### config.mk
export PLATFORM = ihp-sg13g2
export DESIGN_NAME = spi_mem_ctrl
export DESIGN_NICKNAME = d
export VERILOG_FILES = /design/src/rtl/spi_mem_ctrl.sv
export SDC_FILE = /design/constraint.sdc
export NUM_CORES = 1
export LEC_CHECK = 0
export ABC_AREA = 0
export BUFFER_PORTS_ARGS = -buffer_cell sg13g2_buf_2
export CORE_MARGIN = 35
export CORE_UTILIZATION = 59
export DETAILED_ROUTE_END_ITERATION = 12
export GPL_TIMING_DRIVEN = 0
export PLACE_DENSITY = 0.85
export SYNTH_ARGS = -nofsm -noshare
export SYNTH_HDL_FRONTEND = slang
export SYNTH_SLANG_ARGS = --single-unit
### constraint.sdc
create_clock -name clk -period 1.5 [get_ports clk]
set_input_delay 0.3 -clock clk [delete_from_list [all_inputs] [get_ports clk]]
set_output_delay 0.3 -clock clk [all_outputs]
set_load 0.005 [all_outputs]
### src/rtl/spi_mem_ctrl.sv
// spi_mem_ctrl: byte-wide memory port to a 23K256-style SPI serial SRAM
// (SPI mode 0). Each accepted request runs one full frame:
// 8-bit command, 16-bit address (upper byte zero), 8-bit data.
// Read data comes back with a single-cycle rsp_valid pulse.
module spi_mem_ctrl #(
    parameter int CLK_DIV = 1
) (
    input  logic       clk,
    input  logic       rst,
    input  logic       req_valid,
    output logic       req_ready,
    input  logic       req_we,
    input  logic [7:0] req_addr,
    input  logic [7:0] req_wdata,
    output logic       rsp_valid,
    output logic [7:0] rsp_data,
    output logic       busy,
    output logic       spi_cs_n,
    output logic       spi_sck,
    output logic       spi_mosi,
    input  logic       spi_miso
);

    localparam logic [2:0] ST_IDLE  = 3'd0;
    localparam logic [2:0] ST_SETUP = 3'd1;
    localparam logic [2:0] ST_SHIFT = 3'd2;
    localparam logic [2:0] ST_DONE  = 3'd3;
    localparam logic [2:0] ST_GAP   = 3'd4;

    localparam logic [7:0] CMD_WRITE = 8'h02;
    localparam logic [7:0] CMD_READ  = 8'h03;
    localparam logic [3:0] DIV_LAST  = 4'(CLK_DIV - 1);
    localparam logic [5:0] BIT_TOTAL = 6'd32;

    logic [2:0]  state_reg, state_next;
    logic [3:0]  div_reg, div_next;
    logic [5:0]  bit_reg, bit_next;
    logic [31:0] sr_reg, sr_next;
    logic [7:0]  rx_reg, rx_next;
    logic        we_reg, we_next;
    logic        cs_n_reg, cs_n_next;
    logic        sck_reg, sck_next;
    logic        mosi_reg, mosi_next;
    logic        rsp_valid_reg, rsp_valid_next;
    logic [7:0]  rsp_data_reg, rsp_data_next;

    logic [31:0] load_word;
    logic        div_hit;

    // Frame image built from the request inputs; only used in the accept cycle.
    assign load_word = {req_we ? CMD_WRITE : CMD_READ, 8'h00, req_addr,
                        req_we ? req_wdata : 8'h00};
    assign div_hit   = (div_reg == DIV_LAST);

    // Next-state and datapath decisions for the frame sequencer.
    always_comb begin
        state_next     = state_reg;
        div_next       = div_reg;
        bit_next       = bit_reg;
        sr_next        = sr_reg;
        rx_next        = rx_reg;
        we_next        = we_reg;
        cs_n_next      = cs_n_reg;
        sck_next       = sck_reg;
        mosi_next      = mosi_reg;
        rsp_valid_next = 1'b0;
        rsp_data_next  = rsp_data_reg;
        case (state_reg)
            ST_IDLE: begin
                if (req_valid) begin
                    sr_next    = load_word;
                    we_next    = req_we;
                    bit_next   = 6'd0;
                    div_next   = 4'd0;
                    cs_n_next  = 1'b0;
                    sck_next   = 1'b0;
                    mosi_next  = load_word[31];
                    state_next = ST_SETUP;
                end
            end
            ST_SETUP: begin
                // CS is low and MOSI holds the first bit; the first SCK
                // rise (and first MISO sample) ends this phase.
                if (div_hit) begin
                    div_next   = 4'd0;
                    sck_next   = 1'b1;
                    rx_next    = {rx_reg[6:0], spi_miso};
                    state_next = ST_SHIFT;
                end else begin
                    div_next = div_reg + 4'd1;
                end
            end
            ST_SHIFT: begin
                if (div_hit) begin
                    div_next = 4'd0;
                    if (sck_reg) begin
                        // Falling edge: advance to the next MOSI bit. The
                        // register rotates rather than shifts; after 32 bits
                        // its contents are no longer used.
                        sck_next  = 1'b0;
                        sr_next   = {sr_reg[30:0], sr_reg[31]};
                        mosi_next = sr_reg[30];
                        bit_next  = bit_reg + 6'd1;
                    end else if (bit_reg == BIT_TOTAL) begin
                        // Low half of the last bit has elapsed: close the frame.
                        cs_n_next      = 1'b1;
                        mosi_next      = 1'b0;
                        rsp_valid_next = ~we_reg;
                        if (!we_reg) begin
                            rsp_data_next = rx_reg;
                        end
                        state_next = ST_DONE;
                    end else begin
                        // Rising edge: sample MISO; only the last 8 survive.
                        sck_next = 1'b1;
                        rx_next  = {rx_reg[6:0], spi_miso};
                    end
                end else begin
                    div_next = div_reg + 4'd1;
                end
            end
            ST_DONE: begin
                div_next   = 4'd0;
                state_next = ST_GAP;
            end
            ST_GAP: begin
                // Minimum CS-deselect time before the next request.
                if (div_hit) begin
                    div_next   = 4'd0;
                    state_next = ST_IDLE;
                end else begin
                    div_next = div_reg + 4'd1;
                end
            end
            default: begin
                state_next = ST_IDLE;
            end
        endcase
    end

    // State and output registers; reset forces an idle, deselected bus.
    always_ff @(posedge clk) begin
        if (rst) begin
            state_reg     <= ST_IDLE;
            div_reg       <= 4'd0;
            bit_reg       <= 6'd0;
            sr_reg        <= 32'd0;
            rx_reg        <= 8'd0;
            we_reg        <= 1'b0;
            cs_n_reg      <= 1'b1;
            sck_reg       <= 1'b0;
            mosi_reg      <= 1'b0;
            rsp_valid_reg <= 1'b0;
            rsp_data_reg  <= 8'h00;
        end else begin
            state_reg     <= state_next;
            div_reg       <= div_next;
            bit_reg       <= bit_next;
            sr_reg        <= sr_next;
            rx_reg        <= rx_next;
            we_reg        <= we_next;
            cs_n_reg      <= cs_n_next;
            sck_reg       <= sck_next;
            mosi_reg      <= mosi_next;
            rsp_valid_reg <= rsp_valid_next;
            rsp_data_reg  <= rsp_data_next;
        end
    end

    // Handshake comes from the state register only, never from req_valid.
    assign req_ready = (state_reg == ST_IDLE);
    assign busy      = ~req_ready;
    assign rsp_valid = rsp_valid_reg;
    assign rsp_data  = rsp_data_reg;
    assign spi_cs_n  = cs_n_reg;
    assign spi_sck   = sck_reg;
    assign spi_mosi  = mosi_reg;

endmodule

==> impl_metrics.tcl, run 1 <==
set metrics [dict create \
    status "complete, but fails checks" \
    violations "fanout limit" \
    intPower_w 0.003515 \
    wirelength_metal2_mm 7.117 \
    crit_start "state_reg[0]" \
    cpPeakStageDelay_ns 0.19 \
    post_drt_wl_per_cell_um 25.65 \
    rr_worst_depth 10 \
    drt_first_iter_violations 252 \
    cts_htree_levels 4 \
    hold_viol_final 0 \
    drv_fanout 1 \
    synth_cell_types 30 \
    grt_overflow 0 \
    yosysWarnings 1 \
    path_cells "buf_8 > or2_1 > buf_4 > buf_8 > buf_4 > nor4_1 > a22oi_1 > buf_2 > buf_2 > mux2_1" \
    synth-xor-area-share_pct 0.9081 \
    synthToLayoutAreaGrowth_pct 28.04 \
    peakVddDrop_mv 9.386 \
    core_region_area_um2 10190 \
    drive_above_1_share_pct 16.76 \
    path_max_fanout 8 \
    ios 35 \
    final_cell_mix "66 x tiehi, 63 x dfrbpq_1, 46 x buf_2, 46 x buf_1, 35 x nor2b_1" \
    r2r-start "state_reg[0]" \
    grt_pass1_vias 3156 \
    worstSkewPairLatency_ns 0.34 \
    dieArea_um2 30310 \
    post-place-ws_ns -0.3040 \
    clock_skew_ns 0.004404 \
    grt_usage_pct 5.984 \
    synth.avg_cell_area_um2 17.28 \
    finalCritPeriodShare_pct 96.81 \
    dp.cells 494 \
    cp_top_family "buffers and inverters" \
    cp_data_arrival_time_ns 1.67 \
    period_minus_slack_ns 1.452 \
    layout.cells.non_filler 543 \
    startpoint_type "register" \
    p_sw_share_pct 18.63 \
    cts_root_buf "buf_4" \
    ant_nets 0 \
    dr_wl_metal4_mm 1.032 \
    start_util_pct 62.75 \
    grt_max_degree 17 \
    cellLeakagePower_nw 184.7 \
    cp.required_ns 1.72 \
    r2r_slack_ns 0.05 \
    holdPathEnd "sr_reg[23]" \
    crit_path_top_delay_cell "dfrbpq_2" \
    nets 552 \
    synth_mux_area_share_pct 9.365 \
    ys_ff_latch 66 \
    drtPass1Iterations 4 \
    yosysTopAreaCellShare_pct 50.57 \
    seq_area_frac_synth_pct 50.57 \
    synth-simple-area-share_pct 21.25 \
    wl_metal3_mm 5.765 \
    cts.clk_slew.worst_paths_ns 0.04 \
    synth.area.top_cells "dfrbpq_1 51%, mux2_1 9.4%, nor2b_1 5.0%, a21oi_1 4.7%, o21ai_1 4.7%" \
    io_buffers 32 \
    cts_buffer_depth 2 \
    rows 26 \
    post-route-drc-count 0 \
    switching_power_w 0.0008046 \
    cts_buffers 17 \
    final_critical_path_setup_slack_ns 0.04786 \
    avgViaCountPerCell 5.963 \
    whs_ns 0.2042 \
    relSlewSlack_pct 89.71 \
    antenna_found_initial 0 \
    netlist_area_um2 6394 \
    p_seq_share_pct 57.3 \
    taps 0 \
    reg2reg_to "rx_reg[3]" \
    max_freq_mhz 688.6 \
    gp_congestion 0.4959 \
    dp_hpwl_mm 9.390 \
    worstMarginPinSlew_ns 0.2580 \
    synth_compound_area_share_pct 12.17 \
    syn_inst 370 \
    wirelength_mm 13.93 \
    dr_total_vias 3238 \
    synth_area_leader_cell "dfrbpq_1" \
    hp-class "in2reg" \
    die_x_um 174.1 \
    diodes 0 \
    finish.utilization_pct 80.34 \
    mostFrequentLayoutCell "tiehi" \
    max-cap-violations 0 \
    hold_depth 3 \
    p_per_area_nw_per_um2 527.6 \
    crit_buf_inv 6 \
    maxSlewViolCount 0 \
    setup_viol 0 \
    die_y_um 174.1 \
    grt_pass1_wl_mm 20.93 \
    largest_reg_flops 32 \
    crit_path_end_kind "register" \
    synth_comb_area_leader "simple AND/OR/NAND/NOR gates" \
    cts_tree "done" \
    power_frac_comb_pct 10.8 \
    pwr-share-clk_pct 31.9 \
    clock-sinks 66 \
    hp-start "rst" \
    path_class "reg2reg" \
]
[worst max path at each step]
stage                            end  slack (ns)  depth (start not counted)
after floorplan           sr_reg[25]        0.33                          7
after global placement    bit_reg[0]        0.16                          7
after detailed placement  bit_reg[3]       -0.30                         11
after CTS                  req_ready      -0.006                         10
after global routing      bit_reg[0]       -0.04                          8
final                      rx_reg[3]        0.05                         10
[cell families (layout without fill, tap and decap cells)]
kind of cell,count (synthesis),after routing
DFF,66,66
and+or+nand+nor,141,141
xor gates and xnor gates,4,4
muxes,33,33
AOI/OAI and AO/OA,80,80
buffers and inverters,45,153
other,1,66
[routing by layer]
layer / GRT usage [%] / up-vias / share of wire, %
Metal1: - / 1616 / -
Metal2: 15.08 / 1455 / 51
Metal5: 0 / - / 0.072
Metal4: 0.4418 / 2 / 7.4
Metal3: 9.093 / 165 / 41
[power groups by stage]
stage | Sequential, W | Combinational, W | Clock (W)
detailed placement | 0.00250 | 0.000382 | 0
global placement | 0.00250 | 0.000348 | 0
floorplan | 0.00249 | 0.000272 | 0
CTS | 0.00247 | 0.000429 | 0.00139
global route | 0.00248 | 0.000497 | 0.00146
finish | 0.00248 | 0.000466 | 0.00138
[stage by stage]
| stage | total power (W) | TNS, ns | area, µm² |
|---|---|---|---|
| floorplan | 0.002762 | 0 | 6866 |
| global placement | 0.002843 | 0 | 7156 |
| detailed placement | 0.002880 | -5.867 | 7352 |
| CTS | 0.004289 | -0.006449 | 8054 |
| global route | 0.004436 | -0.2665 | 8187 |
| finish | 0.004319 | 0 | 8187 |
[tightest hold or removal path, delay by kind of cell]
family                 cells  cell delay, ns
buffers and inverters      1            0.08
AOI/OAI and AO/OA          1            0.05
and+or+nand+nor            1            0.08
[area by class of cell]
cell class	instances	area [µm²]
Sequential cell	66	3239
Multi-Input combinational cell	258	2812
Fill cell	381	2003
Timing Repair Buffer	78	767.5
Tie cell	66	479.0
Clock buffer	17	391.9
Buffer	30	341.1
Inverter	14	79.83
Clock inverter	14	76.20
[cell usage after synthesis (all sizes together)]
library cell	n
dfrbpq	66
nand2b	17
nand3	26
o21ai	33
mux2	33
or4	3
and2	9
nor2	8
or2	1
and3	1
nand3b	14
inv	14
nand2	12
buf	31
nand4	4
nor4	4
xor2	4
a21o	3
a21oi	33
a221oi	6
a22oi	5
tiehi	1
nor3	6
and4	1
nor2b	35
[repair_timing]
action,4_1_cts,5_1_grt
endpoints found under the setup margin,37,33
resized for setup,33,14
hold buffers,0,0
pin swaps,4,3
setup buffers,8,11
(Power assumes the default switching activity.)
==> run 2: changes to the inputs <==
--- a/constraint.sdc
+++ b/constraint.sdc
@@ -3,2 +3,2 @@
 set_output_delay 0.3 -clock clk [all_outputs]
-set_load 0.005 [all_outputs]
+set_load 0.1 [all_outputs]
==> run 2 against run 1 <==
  * The run ends with fanout limit, setup timing unresolved
  * Critical path depth unchanged
  * Count of clock-buffer cells in the layout did not move
  * Clock skew up 0.0040 ns
  * Sequential cell count unchanged
  * Total power is 0.74% higher
  * Hold slack improved by 0.0043 ns
  * Combinational power rose by 13%
  * Sequential power is essentially flat
  * Die area stayed put
  * Routed wire length decreased by 0.62%
  * Core utilization rose by 0.18 points
  * Sequential share of layout area fell by 0.088 points
  * Largest cell class unchanged
==> impl_metrics.tcl, run 2 (synthesis results as in run 1) <==
set metrics [dict create \
    grt_usage_pct 5.766 \
    final_cell_mix "66 x tiehi, 63 x dfrbpq_1, 45 x buf_1" \
    grt_pass1_wl_mm 20.44 \
    grt_max_degree 17 \
    io_buffers 32 \
    status "complete, but fails checks" \
    violations "fanout limit, setup timing" \
    num-fill-cells 378 \
    gp_congestion 0.5017 \
    drtPass1Iterations 4 \
    peakVddDrop_mv 5.165 \
    rows 26 \
    path_max_fanout 8 \
    clock_skew_ns 0.008422 \
    dr_wl_metal4_um 896 \
    worstMarginPinSlew_ns 0.2591 \
    wirelength_metal2_mm 7.307 \
    worstSkewPairLatency_ns 0.33 \
    drt_first_iter_violations 312 \
    core_region_area_um2 10190 \
    clock-sinks 66 \
    finalCritPeriodShare_pct 102.7 \
    cp_data_arrival_time_ns 1.75 \
    wirelength_mm 13.84 \
    taps 0 \
    dieArea_um2 30310 \
    cts_buffers 17 \
    diodes 0 \
    dp_hpwl_mm 9.772 \
    r2r-start "state_reg[0]" \
    die_x_um 174.1 \
    cellLeakagePower_nw 187.4 \
    rr_worst_depth 10 \
    max_freq_mhz 649.0 \
    ant_nets 0 \
    placed_area_um2 7361 \
    cts_buffer_depth 2 \
    fin_area_um2 8205 \
    mostFrequentLayoutCell "tiehi" \
    hp-class "in2reg" \
    die_y_um 174.1 \
    drive_above_1_share_pct 16.48 \
    grt_pass1_vias 3086 \
    crit_path_end_kind "register" \
    r2r_slack_ns -0.04 \
    max-cap-violations 0 \
    crit_start "state_reg[0]" \
    wl_metal3_mm 5.628 \
    relSlewSlack_pct 89.67 \
    antenna_found_initial 0 \
    finish.utilization_pct 80.52 \
    avgViaCountPerCell 6.013 \
    cp.required_ns 1.71 \
    post_drt_wl_per_cell_um 25.63 \
    final_critical_path_setup_slack_ns -0.04080 \
    synthToLayoutAreaGrowth_pct 28.32 \
    startpoint_type "register" \
    cts_tree "done" \
    dr_total_vias 3247 \
    p_per_area_nw_per_um2 530.3 \
    maxSlewViolCount 0 \
    path_class "reg2reg" \
    largest_reg_flops 32 \
    nets 549 \
    reg2reg_to "rx_reg[0]" \
    start_util_pct 62.75 \
    drv_fanout 1 \
    cts_htree_levels 4 \
    cts_root_buf "buf_4" \
    period_minus_slack_ns 1.541 \
    post-route-drc-count 0 \
    grt_overflow 0 \
    hold_viol_final 0 \
    ios 35 \
    hold_buffers 0 \
    setup_viol 7 \
    crit_path_end "rx_reg[0]" \
    cts.clk_slew.worst_paths_ns 0.03 \
]
-- run 2: cell type report --
type,count,area (µm²),area share [%]
repair buffers,75,785.6,9.575
inverters,14,87.09,1.061
tie cells,66,479.0,5.838
multi-input cells,258,2812,34.28
clock inverters,14,76.20,0.9288
clock buffers,17,391.9,4.777
plain buffers,30,333.9,4.069
flip-flops and latches,66,3239,39.47
-- run 2: worst max-delay path, stage by stage (launching register included) --
cell and delay, ns:
dfrbpq_2 0.20, buf_8 0.08, or2_1 0.12, buf_4 0.10, buf_8 0.08, buf_8 0.08, nor4_1 0.21, a22oi_1 0.14
buf_2 0.11, buf_2 0.14, mux2_1 0.16
-- run 2: routing by layer --
metal | GRT usage, % | share of wire [%] | vias up
Metal3 | 8.518 | 41 | 143
Metal1 | - | - | 1608
Metal4 | 0.01425 | 6.5 | 2
Metal2 | 15.25 | 53 | 1494
Metal5 | 0 | 0.058 | -
-- run 2: stage by stage --
step,worst slack (ns),hold WS (ns),power [W],instances,setup TNS [ns]
after global routing,-0.06665,0.1955,0.004476,540,-1.019
after detailed placement,-0.2930,0.2775,0.002927,494,-5.945
after CTS,0.002669,0.1942,0.004331,530,0
final,-0.04080,0.2085,0.004351,540,-0.2438
after floorplan,0.004516,0.2476,0.002808,435,0
after global placement,0.03693,0.2750,0.002889,467,0
-- run 2: worst min path at each step --
stage	from	endpoint	slack (ns)	cells after the start
6_report	rst	sr_reg[22]	0.21	3
5_1_grt	rst	sr_reg[22]	0.20	3
4_1_cts	rst	sr_reg[23]	0.19	3
3_5_place_dp	we_reg	rsp_valid	0.28	1
3_3_place_gp	we_reg	rsp_valid	0.27	1
2_1_floorplan	we_reg	rsp_valid	0.25	1
-- run 2: repair_timing --
action	CTS	global route
resized for setup	37	14
setup buffers	6	12
endpoints found under the setup margin	37	34
pin swaps	3	7
-- run 2: report_power, final --
part | switching [W] | total, W | internal (W)
sequential | 0.0000229 | 0.00248 | 0.00245
combinational | 0.000282 | 0.000525 | 0.000242
clock | 0.000519 | 0.00135 | 0.000830
total | 0.000824 | 0.00435 | 0.00353
==> run 3: changes to the inputs <==
- CORE_MARGIN: 35 -> 25
==> run 3 against run 2 <==
  * The run ends with fanout limit unresolved
  * Count of clock-buffer cells in the layout did not move
  * Worst setup slack better by 0.078 ns
  * Die area shrank 22%
  * Largest cell class unchanged
  * Fmax is 5.3% higher
  * Clock skew down 0.0037 ns
  * Global-route usage is 2.1 points higher
  * Highest routed layer is now Metal4
==> impl_metrics.tcl, run 3 (synthesis results as in run 1) <==
set metrics [dict create \
    diodes 0 \
    power_frac_comb_pct 12.3 \
    holdPathEnd "sr_reg[23]" \
    setup_viol 0 \
    max_freq_mhz 683.5 \
    cts.clk_slew.worst_paths_ns 0.03 \
    die_x_um 154.1 \
    path_class "reg2reg" \
    crit_path_end_kind "register" \
    finalCritPeriodShare_pct 97.53 \
    drt_first_iter_violations 299 \
    largest_reg_flops 32 \
    cts_root_buf "buf_4" \
    p_sw_share_pct 19.27 \
    mostFrequentLayoutCell "tiehi" \
    fin_area_um2 8246 \
    dieArea_um2 23750 \
    io_buffers 32 \
    hold_viol_final 0 \
    status "complete, but fails checks" \
    crit_start "div_reg[2]" \
    ios 35 \
    post_drt_wl_per_cell_um 25.81 \
    dp_hpwl_mm 9.198 \
    reg2reg_to "sr_reg[25]" \
    period_minus_slack_ns 1.463 \
    rows 27 \
    post-place-ws_ns -0.2854 \
    drtPass1Iterations 4 \
    p_seq_share_pct 56.6 \
    r2r-start "div_reg[2]" \
    intPower_w 0.003535 \
    clock-sinks 66 \
    hp-class "in2reg" \
    grt_max_degree 17 \
    ant_nets 0 \
    grt_pass1_wl_mm 20.94 \
    post-route-drc-count 0 \
    cts_tree "done" \
    synthToLayoutAreaGrowth_pct 28.97 \
    cellLeakagePower_nw 204.2 \
    start_util_pct 60.71 \
    die_y_um 154.1 \
    r2r_slack_ns 0.04 \
    cp.required_ns 1.69 \
    dr_wl_metal4_mm 1.019 \
    taps 0 \
    wirelength_metal2_mm 7.618 \
    ff_latch_area_um2 3241 \
    wirelength_mm 13.99 \
    gp_congestion 0.4874 \
    grt_pass1_vias 3137 \
    relSlewSlack_pct 90.57 \
    p_per_area_nw_per_um2 531.0 \
    drv_fanout 1 \
    hp-start "rst" \
    peakVddDrop_mv 5.863 \
    worstSkewPairLatency_ns 0.33 \
    core_region_area_um2 10530 \
    path_max_fanout 8 \
    dr_total_vias 3219 \
    final_critical_path_setup_slack_ns 0.03701 \
    violations "fanout limit" \
    cts_buffer_depth 2 \
    cp_data_arrival_time_ns 1.65 \
    worstMarginPinSlew_ns 0.2364 \
    pwr-share-clk_pct 31.1 \
    maxSlewViolCount 0 \
    rr_worst_depth 8 \
    hold_depth 3 \
    avgViaCountPerCell 5.939 \
    hold_buffers 0 \
    wl_metal3_mm 5.353 \
    clock_skew_ns 0.004735 \
    placed_area_um2 7361 \
    multi_input_area_um2 2823 \
    num-fill-cells 407 \
    switching_power_w 0.0008437 \
    max-cap-violations 0 \
    cts_buffers 17 \
    grt_overflow 0 \
    startpoint_type "register" \
    grt_usage_pct 7.876 \
    cts_htree_levels 4 \
    p_total_w 0.004379 \
    nets 551 \
    drive_above_1_share_pct 16.79 \
    antenna_found_initial 0 \
    final_cell_mix "66 x tiehi, 62 x dfrbpq_1, 47 x buf_1" \
    tns_ns 0 \
]
run 3: cell count changes in the layout (fill, tap and decap cells not counted):
| cell | previous run | this run |
|---|---|---|
| dfrbpq_2 | 3 | 4 |
| buf_4 | 4 | 8 |
| buf_1 | 45 | 47 |
| buf_8 | 27 | 24 |
| nor4_1 | 2 | 1 |
| dfrbpq_1 | 63 | 62 |
| nor4_2 | 2 | 3 |
| buf_2 | 44 | 42 |
| buf_16 | 2 | 3 |
run 3: metal layers:
layer	share of wire, %	GRT usage, %	vias up
Metal4	7.3	0.5765	0
Metal1	-	-	1611
Metal5	0	0	-
Metal2	54	21.54	1471
Metal3	38	10.75	137
run 3: how the worst max path moves through the flow:
stage | end | slack [ns] | cells after the start
2_1_floorplan | req_ready | 0.005 | 6
3_3_place_gp | req_ready | 0.05 | 7
3_5_place_dp | req_ready | -0.29 | 10
4_1_cts | sr_reg[27] | 0.0007 | 8
5_1_grt | sr_reg[25] | -0.02 | 8
6_report | sr_reg[25] | 0.04 | 8
run 3: final cells by class:
type,instances,share of cell area (%)
Timing Repair Buffer,77,9.615
Sequential cell,66,39.30
Multi-Input combinational cell,258,34.24
Clock inverter,14,0.9241
Clock buffer,17,4.752
Inverter,14,1.056
Tie cell,66,5.809
Buffer,30,4.312
run 3: stage by stage:
stage / hold WS [ns] / util, % / std cells
after global placement: 0.2715 / 68.03 / 467
after CTS: 0.1924 / 76.92 / 532
after detailed placement: 0.2908 / 69.89 / 494
after global routing: 0.1900 / 78.29 / 542
final: 0.1994 / 78.29 / 542
after floorplan: 0.2476 / - / 435
run 3: repair_timing:
item                       CTS  global route
setup endpoints to repair   35            35
pin swaps                    4             4
gates resized for setup     36            17
setup buffers                8            11
run 3: power by group through the flow:
stage          registers (W)  clock network [W]  logic, W
2_1_floorplan        0.00251                  0  0.000300
4_1_cts              0.00248            0.00137  0.000492
3_5_place_dp         0.00250                  0  0.000427
6_report             0.00248            0.00136  0.000537
3_3_place_gp         0.00250                  0  0.000395
5_1_grt              0.00248            0.00146  0.000569
run 3: critical path, cell delays in order, from the launching register on:
cell and delay, ns:
dfrbpq_1 0.21, or4_1 0.22, buf_2 0.14, nor3_2 0.12, o21ai_1 0.12, buf_4 0.14, buf_4 0.10, buf_4 0.11
a221oi_1 0.17
